`config.mk`:
```
export PLATFORM = asap7
export DESIGN_NAME = iob_pbus_reg_slice
export DESIGN_NICKNAME = d
export VERILOG_FILES = /design/src/rtl/iob_pbus_pkg.sv /design/src/rtl/iob_pbus_skid_buf.sv /design/src/rtl/iob_pbus_reg_slice.sv
export SDC_FILE = /design/constraint.sdc
export NUM_CORES = 1
export LEC_CHECK = 0
export ABC_AREA = 1
export BUFFER_PORTS_ARGS = -buffer_cell BUFx2_ASAP7_75t_R
export CAP_MARGIN = 20
export CORE_UTILIZATION = 56
export CORNER = TC
export DETAILED_ROUTE_END_ITERATION = 6
export PLACE_DENSITY = 0.79
export SKIP_CTS_REPAIR_TIMING = 1
export SLEW_MARGIN = 20
export SYNTH_ARGS = -nofsm -noshare
export SYNTH_HDL_FRONTEND = slang
export SYNTH_SLANG_ARGS = --single-unit
```
`constraint.sdc`:
```
# times in ps, capacitances in fF
create_clock -name clk_i -period 890 [get_ports clk_i]
set_input_delay 44.5 -clock clk_i [delete_from_list [all_inputs] [get_ports clk_i]]
set_output_delay 44.5 -clock clk_i [all_outputs]
set_load 0.5 [all_outputs]
```
`src/rtl/iob_pbus_pkg.sv`:
```
// rtl/iob_pbus_pkg.sv - shared constants, buffer state encoding and request-width helper
package iob_pbus_pkg;

  localparam int ADDR_W_DEF = 28;
  localparam int DATA_W_DEF = 32;
  localparam int REQ_W_DEF  = ADDR_W_DEF + DATA_W_DEF + DATA_W_DEF / 8;

  typedef enum logic [1:0] {
    BUF_EMPTY = 2'd0,
    BUF_ONE   = 2'd1,
    BUF_TWO   = 2'd2
  } buf_state_e;

  // Packed request is {addr, wdata, wstrb}
  function automatic int req_w(input int addr_w, input int data_w);
    return addr_w + data_w + data_w / 8;
  endfunction

endpackage

```
`src/rtl/iob_pbus_skid_buf.sv`:
```
// rtl/iob_pbus_skid_buf.sv - 2-entry in-order request buffer with registered ready
module iob_pbus_skid_buf
  import iob_pbus_pkg::*;
#(
  parameter int REQ_W = REQ_W_DEF
) (
  input  logic             clk_i,
  input  logic             cke_i,
  input  logic             arst_i,
  input  logic             push_i,
  input  logic [REQ_W-1:0] push_data_i,
  input  logic             pop_i,
  output logic [REQ_W-1:0] head_o,
  output buf_state_e       state_o,
  output logic             ready_o
);

  buf_state_e       state_q, state_d;
  logic [REQ_W-1:0] ent0_q, ent0_d;
  logic [REQ_W-1:0] ent1_q, ent1_d;
  logic             ready_q, ready_d;
  logic             do_push, do_pop;

  // Handshakes are only honoured on enabled cycles; entry 0 is always the head
  assign do_push = push_i & cke_i;
  assign do_pop  = pop_i & cke_i & (state_q != BUF_EMPTY);

  // Next-state and entry shifting for push/pop
  always_comb begin
    state_d = state_q;
    ent0_d  = ent0_q;
    ent1_d  = ent1_q;
    case (state_q)
      BUF_EMPTY: begin
        if (do_push) begin
          ent0_d  = push_data_i;
          state_d = BUF_ONE;
        end
      end
      BUF_ONE: begin
        if (do_push && do_pop) begin
          ent0_d = push_data_i;
        end else if (do_push) begin
          ent1_d  = push_data_i;
          state_d = BUF_TWO;
        end else if (do_pop) begin
          state_d = BUF_EMPTY;
        end
      end
      BUF_TWO: begin
        if (do_pop) begin
          ent0_d  = ent1_q;
          state_d = BUF_ONE;
        end
      end
      default: state_d = BUF_EMPTY;
    endcase
    ready_d = cke_i ? (state_d != BUF_TWO) : ready_q;
  end

  // Buffer registers; reset drops any held requests
  always_ff @(posedge clk_i or posedge arst_i) begin
    if (arst_i) begin
      state_q <= BUF_EMPTY;
      ent0_q  <= '0;
      ent1_q  <= '0;
      ready_q <= 1'b1;
    end else begin
      state_q <= state_d;
      ent0_q  <= ent0_d;
      ent1_q  <= ent1_d;
      ready_q <= ready_d;
    end
  end

  assign head_o  = ent0_q;
  assign state_o = state_q;
  assign ready_o = ready_q;

endmodule

```
`src/rtl/iob_pbus_reg_slice.sv`:
```
// rtl/iob_pbus_reg_slice.sv - registered IOb slice ahead of the peripheral-bus split
module iob_pbus_reg_slice
  import iob_pbus_pkg::*;
#(
  parameter int ADDR_W = ADDR_W_DEF,
  parameter int DATA_W = DATA_W_DEF,
  parameter int MAX_RD = 1
) (
  input  logic                clk_i,
  input  logic                cke_i,
  input  logic                arst_i,
  input  logic                s_iob_valid_i,
  input  logic [ADDR_W-1:0]   s_iob_addr_i,
  input  logic [DATA_W-1:0]   s_iob_wdata_i,
  input  logic [DATA_W/8-1:0] s_iob_wstrb_i,
  output logic                s_iob_ready_o,
  output logic                s_iob_rvalid_o,
  output logic [DATA_W-1:0]   s_iob_rdata_o,
  output logic                m_iob_valid_o,
  output logic [ADDR_W-1:0]   m_iob_addr_o,
  output logic [DATA_W-1:0]   m_iob_wdata_o,
  output logic [DATA_W/8-1:0] m_iob_wstrb_o,
  input  logic                m_iob_ready_i,
  input  logic                m_iob_rvalid_i,
  input  logic [DATA_W-1:0]   m_iob_rdata_i,
  output logic                rsp_err_o
);

  localparam int         REQ_W    = req_w(ADDR_W, DATA_W);
  localparam logic [1:0] MAX_RD_C = 2'(MAX_RD);

  logic [REQ_W-1:0]  head;
  buf_state_e        buf_state;
  logic              buf_ready;
  logic              push, pop, head_is_wr, rd_issue, rsp;

  logic [1:0]        rd_cnt_q, rd_cnt_d;
  logic              rsp_err_q, rsp_err_d;
  logic              s_rvalid_q, s_rvalid_d;
  logic [DATA_W-1:0] s_rdata_q, s_rdata_d;

  iob_pbus_skid_buf #(
    .REQ_W (REQ_W)
  ) u_skid_buf (
    .clk_i       (clk_i),
    .cke_i       (cke_i),
    .arst_i      (arst_i),
    .push_i      (push),
    .push_data_i ({s_iob_addr_i, s_iob_wdata_i, s_iob_wstrb_i}),
    .pop_i       (pop),
    .head_o      (head),
    .state_o     (buf_state),
    .ready_o     (buf_ready)
  );

  assign {m_iob_addr_o, m_iob_wdata_o, m_iob_wstrb_o} = head;
  assign head_is_wr    = |m_iob_wstrb_o;
  assign push          = s_iob_valid_i & buf_ready;
  // A read at the head waits while the split still owes MAX_RD responses; writes never wait
  assign m_iob_valid_o = (buf_state != BUF_EMPTY) & (head_is_wr | (rd_cnt_q < MAX_RD_C));
  assign pop           = m_iob_valid_o & m_iob_ready_i;
  assign rd_issue      = pop & ~head_is_wr & cke_i;
  assign rsp           = m_iob_rvalid_i & cke_i;

  // Outstanding-read tracking, sticky orphan-response flag and response register
  always_comb begin
    rd_cnt_d   = rd_cnt_q;
    rsp_err_d  = rsp_err_q;
    if (rsp && (rd_cnt_q == 2'd0)) begin
      rsp_err_d = 1'b1;
    end
    if (rd_issue && !rsp) begin
      rd_cnt_d = rd_cnt_q + 2'd1;
    end else if (!rd_issue && rsp && (rd_cnt_q != 2'd0)) begin
      rd_cnt_d = rd_cnt_q - 2'd1;
    end
    s_rvalid_d = cke_i ? m_iob_rvalid_i : s_rvalid_q;
    s_rdata_d  = rsp ? m_iob_rdata_i : s_rdata_q;
  end

  // Counter, error flag and response-path registers
  always_ff @(posedge clk_i or posedge arst_i) begin
    if (arst_i) begin
      rd_cnt_q   <= 2'd0;
      rsp_err_q  <= 1'b0;
      s_rvalid_q <= 1'b0;
      s_rdata_q  <= '0;
    end else begin
      rd_cnt_q   <= rd_cnt_d;
      rsp_err_q  <= rsp_err_d;
      s_rvalid_q <= s_rvalid_d;
      s_rdata_q  <= s_rdata_d;
    end
  end

  assign s_iob_ready_o  = buf_ready;
  assign s_iob_rvalid_o = s_rvalid_q;
  assign s_iob_rdata_o  = s_rdata_q;
  assign rsp_err_o      = rsp_err_q;

endmodule
```
==> results.md, run 1 <==
- MaxCap Viol Count: 0
- Library cells used by synthesis: 24
- First-pass GRT wire length: 4020 um
- Drt pass-1 iters: 4
- Register area share after synthesis: 49.5%
- Int Pwr: 641 uW
- Hold endpoint: s_iob_rdata_o[12]
- Worst-path fanout max: 65
- Area Overhead vs Synth: 28.4%
- Antenna-violating nets left: 0
- Skew final: 8.80 ps
- DRC violations left: 0
- Worst Hold Launch: m_iob_rdata_i[12]
- Worst skew pair latency: 87 ps
- Clk Tree Root Cell: BUFx4
- Mean Syn Cell Area: 0.146 um2
- CTS tree: done
- Clk sinks: 167
- Core Area: 224 um2
- Critical path capture point type: flop
- Final Util: 73.4%
- Final period demand of the worst path: 459 ps
- Cell family with most CP delay: compound AO/OA/AOI/OAI gates
- TNS Setup: 0 ps
- Worst Tran Pin Value: 280 ps
- Layout cell share with drive strength beyond 1: 30.7%
- Io pins: 202
- Grt ovf: 0
- Sequential Power Share: 35.9%
- Via count: 9594
- CP cell instances: INVx1, AND2x4, OAI21x1, BUFx3, OAI21x1
- DRT Wirelength: 2690 um
- Sw Ratio: 40.6%
- Largest net degree at the start of global routing: 130
- Die Y: 17.1 um
- Max Freq: 2.18 GHz
- Fillcell total: 1109
- RSZ-0062 raised after global routing: false
- CP Data Required Time: 946 ps
- Comb pwr share: 47.2%
- Placed Cells: 1299
- Clock network power share: 16.9%
- Worst hold path depth: 4
- Vias per cell: 6.40
- Synth Instances: 879
- R2r setup slk: 431 ps
- Worst Hold Class: in -> reg
- Power density cells: 6570 nW/um2
- FF-to-FF path depth: 5
- Slew margin rel.: 12.5%
- Vias in the first global route: 8232
- Final Net Count: 1478
- # diodes: 0
- Leading area contributor after synthesis: DFFASRHQNx1
- IO Port Bufs: 201
- FF-to-FF End: u_skid_buf.head_o[4]
- Syn. warnings: 1
- CP startpoint kind: flop
- Psw: 438 uW
- Setup Viol. Count Final: 0
- Delay of the slowest critical-path stage: 87 ps
- Dpl hpwl: 1710 um
- Die span in x: 17.1 um
- WS Path Type: reg -> reg
- Crit-path most repeated cell: OAI21x1
- Yosys reg bits: 167
- Maximum VDD drop: 2.62 mV
- RR Startpoint: u_skid_buf.state_o[1]
- Clock Tree Buf Depth: 2
- GRT Overall Usage: 10.3%
- Routability cong.: 0.565
- H-tree Lvls: 4
- Hold Fails Final Rpt: 0
- TritonCTS buffer count: 17
- Critical path buffer and inverter count: 2
- Synthesized area: 128 um2
- Crit path DAT: 515 ps
- Die area: 293 um2
- Period utilization: 51.6%
- Initial Util: 57.2%
- Non-filler cells, final: 1499
- Post-synth top area share: 49.5%
- Top cells by area, synth: DFFASRHQNx1, OAI21x1, AO21x1, INVx1, NOR2x1
- Worst path slowest cell: OAI21x1
- Number of DRC markers in iteration 0: 216
- Design Power: 1.08 mW
- Worst-path clk slew: 19 ps
- Leakage: 105 nW
- Pins Over Slew Limit: 0
- Site Rows: 55
- Drt wl/cell: 1.80 um
- Run status: completed
-- layout by cell type (no fill, tap or decap), types with 17 or more instances in the layout --
cell         netlist  layout
BUFx2             30     363
OAI21x1          197     197
DFFASRHQNx1      167     167
TIEHIx1            1     167
INVx1            166     165
AO21x1           160     160
NOR2x1            65      65
AND3x1            32      32
BUFx10             0      17
-- sequential cells by signal (all words and copies together), names as in the netlist --
name	count
rd_cnt_q	2
u_skid_buf.ent1_q	64
rsp_err_o	1
s_iob_rvalid_o	1
s_iob_rdata_o	32
u_skid_buf.ready_o	1
u_skid_buf.state_o	2
u_skid_buf.head_o	64
-- power by group through the flow --
stage / logic (mW) / registers [mW] / clock network, mW
final: 0.509 / 0.388 / 0.182
after global routing: 0.537 / 0.393 / 0.190
after CTS: 0.491 / 0.388 / 0.183
after detailed placement: 0.490 / 0.393 / 0
after global placement: 0.483 / 0.392 / 0
after floorplan: 0.459 / 0.388 / 0
-- synth_stat cells, drive strengths merged --
library cell / n
AND2: 3
AND3: 33
AO21: 160
AOI21: 4
BUF: 64
DFFASRHQN: 167
INV: 169
NAND2: 10
NOR2: 68
OA21: 1
OAI21: 197
OR2: 1
TIEHI: 1
XOR2: 1
-- layout make-up --
| class | instances | area [um2] | share of cell area, % |
|---|---|---|---|
| tap | 110 | 3.21 | 1.95 |
| inverter | 169 | 7.54 | 4.59 |
| clock inverter | 15 | 2.08 | 1.27 |
| sequential | 167 | 63.3 | 38.5 |
| tie | 167 | 7.30 | 4.45 |
| timing repair buffer | 376 | 29.1 | 17.7 |
| multi-input combinational | 478 | 48.4 | 29.4 |
| clock buffer | 17 | 3.37 | 2.05 |
-- worst max-delay path by stage --
stage | to | cells after the start | startpoint | slack, ps
finish | u_skid_buf.head_o[4] | 5 | u_skid_buf.state_o[1] | 431
global placement | u_skid_buf.ent1_q[10] | 7 | cke_i | 344
floorplan | u_skid_buf.ready_o | 1 | arst_i | 211
detailed placement | u_skid_buf.ent1_q[24] | 7 | cke_i | 340
global route | u_skid_buf.head_o[17] | 5 | u_skid_buf.state_o[1] | 417
CTS | u_skid_buf.ent1_q[24] | 6 | rd_cnt_q[0] | 380
-- layer usage --
metal  vias up  global-route usage (%)  wire length [um]
M4         124                    4.04               338
M5           0                    3.35               105
M1        3636                       -                 -
M6           0                       0                 0
M2        5103                    24.4               900
M3         731                    19.4              1350
M7           -                       0                 0
-- logic make-up after synthesis --
logic type / share of synthesized area, %
buf+inv: 12.7
other cells: 0.0342
flops: 49.5
simple gates: 8.33
compound gates: 29.3
xor+xnor: 0.125
-- worst min-delay path, stage by stage --
cell and delay, ps:
BUFx2 15, BUFx2 17, AND3x1 15, AO21x1 17
-- stage by stage --
step                      instance area [um2]  hold WS (ps)  setup slack (ps)
after floorplan                           135          48.7               211
after global placement                    145          58.4               344
after detailed placement                  145          57.7               340
after CTS                                 151         -23.1               380
after global routing                      164          1.52               417
final                                     164          5.71               431
Power figures use the tool's default switching activity.
==> run 2, diff against run 1 <==
--- a/config.mk
+++ b/config.mk
@@ -8,10 +8,10 @@
 export ABC_AREA = 1
 export BUFFER_PORTS_ARGS = -buffer_cell BUFx2_ASAP7_75t_R
 export CAP_MARGIN = 20
-export CORE_UTILIZATION = 56
+export CORE_UTILIZATION = 51
 export CORNER = TC
 export DETAILED_ROUTE_END_ITERATION = 6
-export PLACE_DENSITY = 0.79
+export PLACE_DENSITY = 0.76
 export SKIP_CTS_REPAIR_TIMING = 1
 export SLEW_MARGIN = 20
 export SYNTH_ARGS = -nofsm -noshare
==> constraint.sdc (replaced) <==
# times in ps, capacitances in fF
create_clock -name clk_i -period 410 [get_ports clk_i]
set_input_delay 20.5 -clock clk_i [delete_from_list [all_inputs] [get_ports clk_i]]
set_output_delay 20.5 -clock clk_i [all_outputs]
set_load 0.5 [all_outputs]
==> run 2 against run 1 <==
First-iteration DRC count grew 36%. Sequential cell count is the same. Via count grew 5.8%. The run now ends with negative hold slack unresolved. Clock power grew 130%. Total power grew 120%.
==> results.md, run 2 (synthesis results as in run 1) <==
- M4 routed WL: 370 um (+9.5%)
- Worst-path clk slew: 21 ps (about the same)
- Drt pass-1 iters: 4 (unchanged)
- WS Path Type: reg -> reg
- Dpl cell area: 146 um2 (+0.82%)
- Worst Hold Class: in -> reg
- Clk Tree Root Cell: BUFx4
- Dpl hpwl: 1720 um (+0.25%)
- Die Y: 17.8 um (+4.2%)
- Drt wl/cell: 1.74 um (-3.3%)
- CP cell instances: AND2x2, AOI21x1, NAND2x2, BUFx3, AO21x1, OAI21x1, BUFx2
- Max Freq: 2.93 GHz (+34%)
- Worst-path fanout max: 65 (unchanged)
- Cell area after layout: 172 um2 (+4.8%)
- Leakage: 112 nW (+6.4%)
- DRC violations left: 0 (unchanged)
- Worst skew pair latency: 86 ps (about the same)
- Via count: 10152 (+5.8%)
- Period utilization: 83.3% (+32 points)
- Pins Over Slew Limit: 0 (unchanged)
- Site Rows: 58 (+5.5%)
- Hold_ws: -34.4 ps (-40.1 ps)
- Most frequent cells in the layout: BUFx2, OAI21x1, DFFASRHQNx1, TIEHIx1, INVx1
- Skew final: 6.48 ps (-2.32 ps)
- Worst path slowest cell: DFFASRHQNx1
- Vias in the first global route: 8422 (+2.3%)
- TritonCTS buffer count: 17 (unchanged)
- Grt ovf: 0 (unchanged)
- First-pass GRT wire length: 4110 um (+2.2%)
- Most common cell after layout, fill and taps aside: BUFx2
- MaxCap Viol Count: 0 (unchanged)
- Area Overhead vs Synth: 34.6%
- Delay of the slowest critical-path stage: 78 ps (-8 ps)
- GRT Overall Usage: 9.76% (-0.55 points)
- M2 wire length: 916 um (+1.8%)
- Power density cells: 13900 nW/um2 (+110%)
- # diodes: 0 (unchanged)
- Final period demand of the worst path: 342 ps (-118 ps)
- Vias per cell: 6.27 (-2.0%)
- Worst Tran Pin Value: 183 ps (-96.8 ps)
- Slew margin rel.: 42.7% (+30 points)
- Antenna-violating nets left: 0 (unchanged)
- TNS Setup: 0 ps (unchanged)
- Run status: finished, violations left
- Io pins: 202 (unchanged)
- Largest net degree at the start of global routing: 69 (-47%)
- CP Data Required Time: 475 ps (-470 ps)
- CTS tree: done
- Hold Fails Final Rpt: 12 (+12)
- H-tree Lvls: 4 (unchanged)
- Failing checks: negative hold slack
- Cell family with most CP delay: buffers and inverters
- Core Area: 247 um2 (+10%)
- Critical path capture point type: flop
- M3 wire length: 1420 um (+5.6%)
- Layout cell share with drive strength beyond 1: 36.0% (+5.2 points)
- Number of DRC markers in iteration 0: 294 (+36%)
- DRT Wirelength: 2810 um (+4.3%)
- CP startpoint kind: flop
- Crit path DAT: 407 ps (-108 ps)
- Final Net Count: 1591 (+7.6%)
- R2r setup slk: 68 ps (-362 ps)
- Die span in x: 17.8 um (+4.2%)
- RSZ-0062 raised after global routing: false
- Routability cong.: 0.545 (-3.6%)
- Maximum VDD drop: 5.22 mV (+99%)
- Clock Tree Buf Depth: 2 (unchanged)
- Initial Util: 51.8% (-5.4 points)
- IO Port Bufs: 201 (unchanged)
- Die area: 318 um2 (+8.6%)
- Clk sinks: 167 (unchanged)
- Critical path buffer and inverter count: 2 (unchanged)
- Setup Viol. Count Final: 0 (unchanged)
[run 2: cell count changes in the layout (fill, tap and decap cells not counted), sizes merged]
| cell | change |
|---|---|
| INV | -4 |
| CKINVDC | +1 |
| BUF | +116 |
[run 2: metrics by stage]
stage / power (mW) / util [%] / instances / worst slack, ps
final: 2.40 / 69.8 / 1618 / 68.5
after global routing: 2.49 / 69.8 / 1618 / 64.5
after CTS: 2.34 / 61.7 / 1346 / 96.7
after detailed placement: 1.92 / 59.2 / 1314 / 98.4
after global placement: 1.91 / 59.2 / 1314 / 102
after floorplan: 1.84 / - / 1045 / 70.9
[run 2: worst paths after layout]
path,from,end,cells past startpoint
worst max register to register,u_skid_buf.state_o[0],u_skid_buf.ent1_q[19],7
worst min register to register,rsp_err_o,rsp_err_o,1
min in group asynchronous,arst_i,u_skid_buf.head_o[2],6
worst min-delay path,m_iob_rdata_i[24],s_iob_rdata_o[24],3
worst max-delay path,u_skid_buf.state_o[0],u_skid_buf.ent1_q[19],7
max in group asynchronous,arst_i,u_skid_buf.head_o[3],7
[run 2: layer usage]
metal,share of wire (%),up-vias,track usage (%)
M6,0,0,0
M4,13,124,4.27
M3,51,748,18.7
M7,0,-,0
M1,-,3862,-
M2,33,5418,22.5
M5,3.6,0,2.88
[run 2: report_power, final]
part	internal, mW	leakage [nW]	switching [mW]
logic	0.467	75.5	0.664
registers	0.748	28.7	0.0918
clock network	0.220	7.57	0.207
total	1.44	112	0.962
[run 2: layout make-up]
cell class | count | area (um2)
Inverter | 169 | 7.54
Fill cell | 1211 | 74.7
Clock buffer | 20 | 3.98
Sequential cell | 167 | 63.3
Multi-Input combinational cell | 478 | 48.4
Tie cell | 167 | 7.30
Clock inverter | 12 | 2.14
Tap cell | 116 | 3.38
Timing Repair Buffer | 489 | 36.2
[run 2: tightest hold or removal path, stage by stage]
cell	delay [ps]
BUFx2	15
AND3x1	15
AO21x1	18
==> run 3, diff against run 2 <==
--- a/config.mk
+++ b/config.mk
@@ -5,13 +5,13 @@
 export SDC_FILE = /design/constraint.sdc
 export NUM_CORES = 1
 export LEC_CHECK = 0
-export ABC_AREA = 1
+export ABC_AREA = 0
 export BUFFER_PORTS_ARGS = -buffer_cell BUFx2_ASAP7_75t_R
 export CAP_MARGIN = 20
 export CORE_UTILIZATION = 51
 export CORNER = TC
 export DETAILED_ROUTE_END_ITERATION = 6
-export PLACE_DENSITY = 0.76
+export PLACE_DENSITY = 0.75
 export SKIP_CTS_REPAIR_TIMING = 1
 export SLEW_MARGIN = 20
 export SYNTH_ARGS = -nofsm -noshare
==> constraint.sdc (replaced) <==
# times in ps, capacitances in fF
create_clock -name clk_i -period 290 [get_ports clk_i]
set_input_delay 14.5 -clock clk_i [delete_from_list [all_inputs] [get_ports clk_i]]
set_output_delay 14.5 -clock clk_i [all_outputs]
set_load 0.5 [all_outputs]
==> run 3 against run 2 <==
The run still ends with negative hold slack unresolved. Fmax rose by 18%. Sequential power up 55%. Via count rose by 12%. Sequential share of layout area is 2.4 points lower.
==> results.md, run 3 <==
- Period utilization: 99.8% (+17 points)
- Hold_ws: -20.1 ps (+14.2 ps)
- Pins Over Slew Limit: 0 (unchanged)
- Worst path slowest cell: DFFASRHQNx1
- Dpl cell area: 158 um2 (+8.1%)
- Final Net Count: 1622 (+1.9%)
- IO Port Bufs: 201 (unchanged)
- Max Freq: 3.45 GHz (+18%)
- Multi-input logic area: 57.0 um2 (+18%)
- Drt pass-1 iters: 4 (unchanged)
- Initial Util: 51.4% (-0.47 points)
- Most common cell after layout, fill and taps aside: BUFx2
- Sw Ratio: 39.2% (-0.94 points)
- Antenna-violating nets left: 0 (unchanged)
- CP startpoint kind: flop
- Synthesized area: 135 um2 (+5.7%)
- Vias in the first global route: 9066 (+7.6%)
- Top FF cell, synth: DFFASRHQNx1
- Most frequent cells in the layout: BUFx2, DFFASRHQNx1, TIEHIx1, INVx1, AOI21x1
- Fillcell total: 1230 (+1.6%)
- Failing checks: negative hold slack
- H-tree Lvls: 4 (unchanged)
- Worst Hold Class: in -> reg
- Dpl hpwl: 1990 um (+16%)
- Post-synth top area share: 46.8% (-2.7 points)
- Most common cell in the netlist: INVx1
- # diodes: 0 (unchanged)
- Clock network power share: 16.4% (-1.4 points)
- DRC violations left: 0 (unchanged)
- Psw: 1.40 mW (+45%)
- Comb pwr share: 47.2% (about the same)
- Worst-path clk slew: 17 ps (-4 ps)
- Clk sinks: 167 (unchanged)
- Slew margin rel.: 37.7% (-5.0 points)
- Delay of the slowest critical-path stage: 66 ps (-12 ps)
- Worst skew pair latency: 86 ps (about the same)
- Layout cell share with drive strength beyond 1: 49.4% (+13 points)
- Clock Tree Buf Depth: 2 (unchanged)
- Int Pwr: 2.17 mW (+51%)
- Area Overhead vs Synth: 36.4%
- R2r setup slk: 0.4 ps (-68 ps)
- Power density cells: 19300 nW/um2 (+39%)
- Routability cong.: 0.550 (+0.95%)
- Mean Syn Cell Area: 0.151 um2 (+3.4%)
- Sequential Power Share: 36.4% (+1.4 points)
- First-pass GRT wire length: 4640 um (+13%)
- Cell area after layout: 184 um2 (+7.1%)
- Die span in x: 18.3 um (+2.5%)
- Setup Viol. Count Final: 0 (unchanged)
- Vias per cell: 6.86 (+9.3%)
- Die area: 334 um2 (+5.0%)
- Crit path DAT: 354 ps (-53 ps)
- Critical path buffer and inverter count: 3 (+1)
- CP Data Required Time: 355 ps (-121 ps)
- GRT Overall Usage: 10.5% (+0.79 points)
- Asr flop ratio synth: 100% (unchanged)
- Core Area: 263 um2 (+6.6%)
- Syn. warnings: 1 (unchanged)
- Cell family with most CP delay: buffers and inverters
- Number of DRC markers in iteration 0: 226 (-23%)
- Leakage: 135 nW (+21%)
- Crit-path most repeated cell: AOI21x1
- Synth Instances: 898 (+2.2%)
- Register area share after synthesis: 46.8% (-2.7 points)
- CTS tree: done
- Leading area contributor after synthesis: DFFASRHQNx1
- TritonCTS buffer count: 17 (unchanged)
- Skew final: 6.24 ps (-0.236 ps)
- Site Rows: 60 (+3.4%)
- Worst Tran Pin Value: 199 ps (+16.1 ps)
- Via count: 11333 (+12%)
- Critical path capture point type: flop
- Drt wl/cell: 2.02 um (+17%)
- Final period demand of the worst path: 290 ps (-52.0 ps)
- WS Path Type: reg -> reg
- Die Y: 18.3 um (+2.5%)
- Maximum VDD drop: 12.5 mV (+140%)
- Commonest cells post-synth: INVx1, DFFASRHQNx1, AOI21x1
- Grt ovf: 0 (unchanged)
- CP cell instances: BUFx3, BUFx6f, AOI21x1, BUFx2, OA221x2, AOI21x1
- Design Power: 3.56 mW (+48%)
- Hold Fails Final Rpt: 17 (+5)
- Largest net degree at the start of global routing: 87 (+26%)
- MaxCap Viol Count: 0 (unchanged)
- Library cells used by synthesis: 29 (+21%)
- DRT Wirelength: 3340 um (+19%)
- Io pins: 202 (unchanged)
- Clk Tree Root Cell: BUFx4
- Worst-path fanout max: 86 (+32%)
- Yosys reg bits: 167 (unchanged)
- Register Area: 63.3 um2 (unchanged)
- Top cells by area, synth: DFFASRHQNx1, AOI21x1, OA221x2, OA21x2, INVx1
- Run status: finished, violations left
==> run 3: cell count changes in the layout (fill, tap and decap cells not counted), moves of 3 or more <==
cell	previous run	this run
NOR2x1	65	0
AOI21x1	4	132
BUFx2	473	478
AND3x1	32	65
NAND2x2	5	1
OA21x2	1	97
OR3x1	0	64
OAI21x1	197	2
BUFx6f	6	21
OA221x2	0	64
INVx5	5	2
AO21x1	160	2
OR2x2	1	33
BUFx3	10	20
==> run 3: cell families (layout without fill, tap and decap cells) <==
logic type / Yosys count / count (layout) / synth area share (%)
flip-flops: 167 / 167 / 46.8
buffers and inverters: 253 / 722 / 11.1
AO/OA/AOI/OAI: 302 / 302 / 30.6
AND/OR/NAND/NOR: 175 / 175 / 11.5
other: 1 / 167 / 0.0323
==> run 3: final timing paths <==
| check | from | endpoint | depth (start not counted) |
|---|---|---|---|
| worst max-delay path | u_skid_buf.state_o[0] | u_skid_buf.head_o[4] | 6 |
| worst min-delay path | s_iob_valid_i | u_skid_buf.state_o[0] | 3 |
| worst max register to register | u_skid_buf.state_o[0] | u_skid_buf.head_o[4] | 6 |
| worst min register to register | rsp_err_o | rsp_err_o | 1 |
| max in group asynchronous | arst_i | u_skid_buf.ent1_q[58] | 7 |
| min in group asynchronous | arst_i | u_skid_buf.head_o[0] | 6 |
==> run 3: per-stage QoR <==
stage               cells  hold slack (ps)  TNS [ps]  util, %  worst slack [ps]
floorplan            1064             33.2         0        -              20.3
global placement     1342             47.1         0     60.0              14.9
detailed placement   1342             45.6         0     60.0              12.3
CTS                  1374            -48.6     -32.9     62.2             -32.9
global route         1653            -25.5     -32.5     70.1             -5.59
finish               1653            -20.1         0     70.1             0.446
==> run 3: cell type report <==
| type | count | share of cell area (%) |
|---|---|---|
| clock buffers | 19 | 1.96 |
| clock inverters | 13 | 1.09 |
| inverters | 169 | 4.06 |
| multi-input cells | 477 | 30.9 |
| flip-flops and latches | 167 | 34.3 |
| well taps | 120 | 1.90 |
| tie cells | 167 | 3.96 |
| repair buffers | 521 | 21.8 |
==> run 3: per-layer routing <==
metal  global-route usage (%)  vias to the layer above  wire length, um
M1                          -                     4103                -
M2                       24.8                     6210             1150
M3                       20.5                      896             1670
M4                       3.97                      124              416
M5                       2.79                        0              102
M6                          0                        0                0
M7                          0                        -                0
==> run 3: worst register-to-register path: cells and delay by family, from the launching register on <==
kind	cells	stage delay (ps)
AOI/OAI and AO/OA	3	103
buffers and inverters	3	99
DFF	1	66
==> run 3: power by group through the flow <==
stage	Clock, mW	Sequential (mW)	Combinational, mW
2_1_floorplan	0	1.28	1.25
3_3_place_gp	0	1.31	1.54
3_5_place_dp	0	1.30	1.56
4_1_cts	0.587	1.29	1.56
5_1_grt	0.605	1.31	1.76
6_report	0.583	1.30	1.68
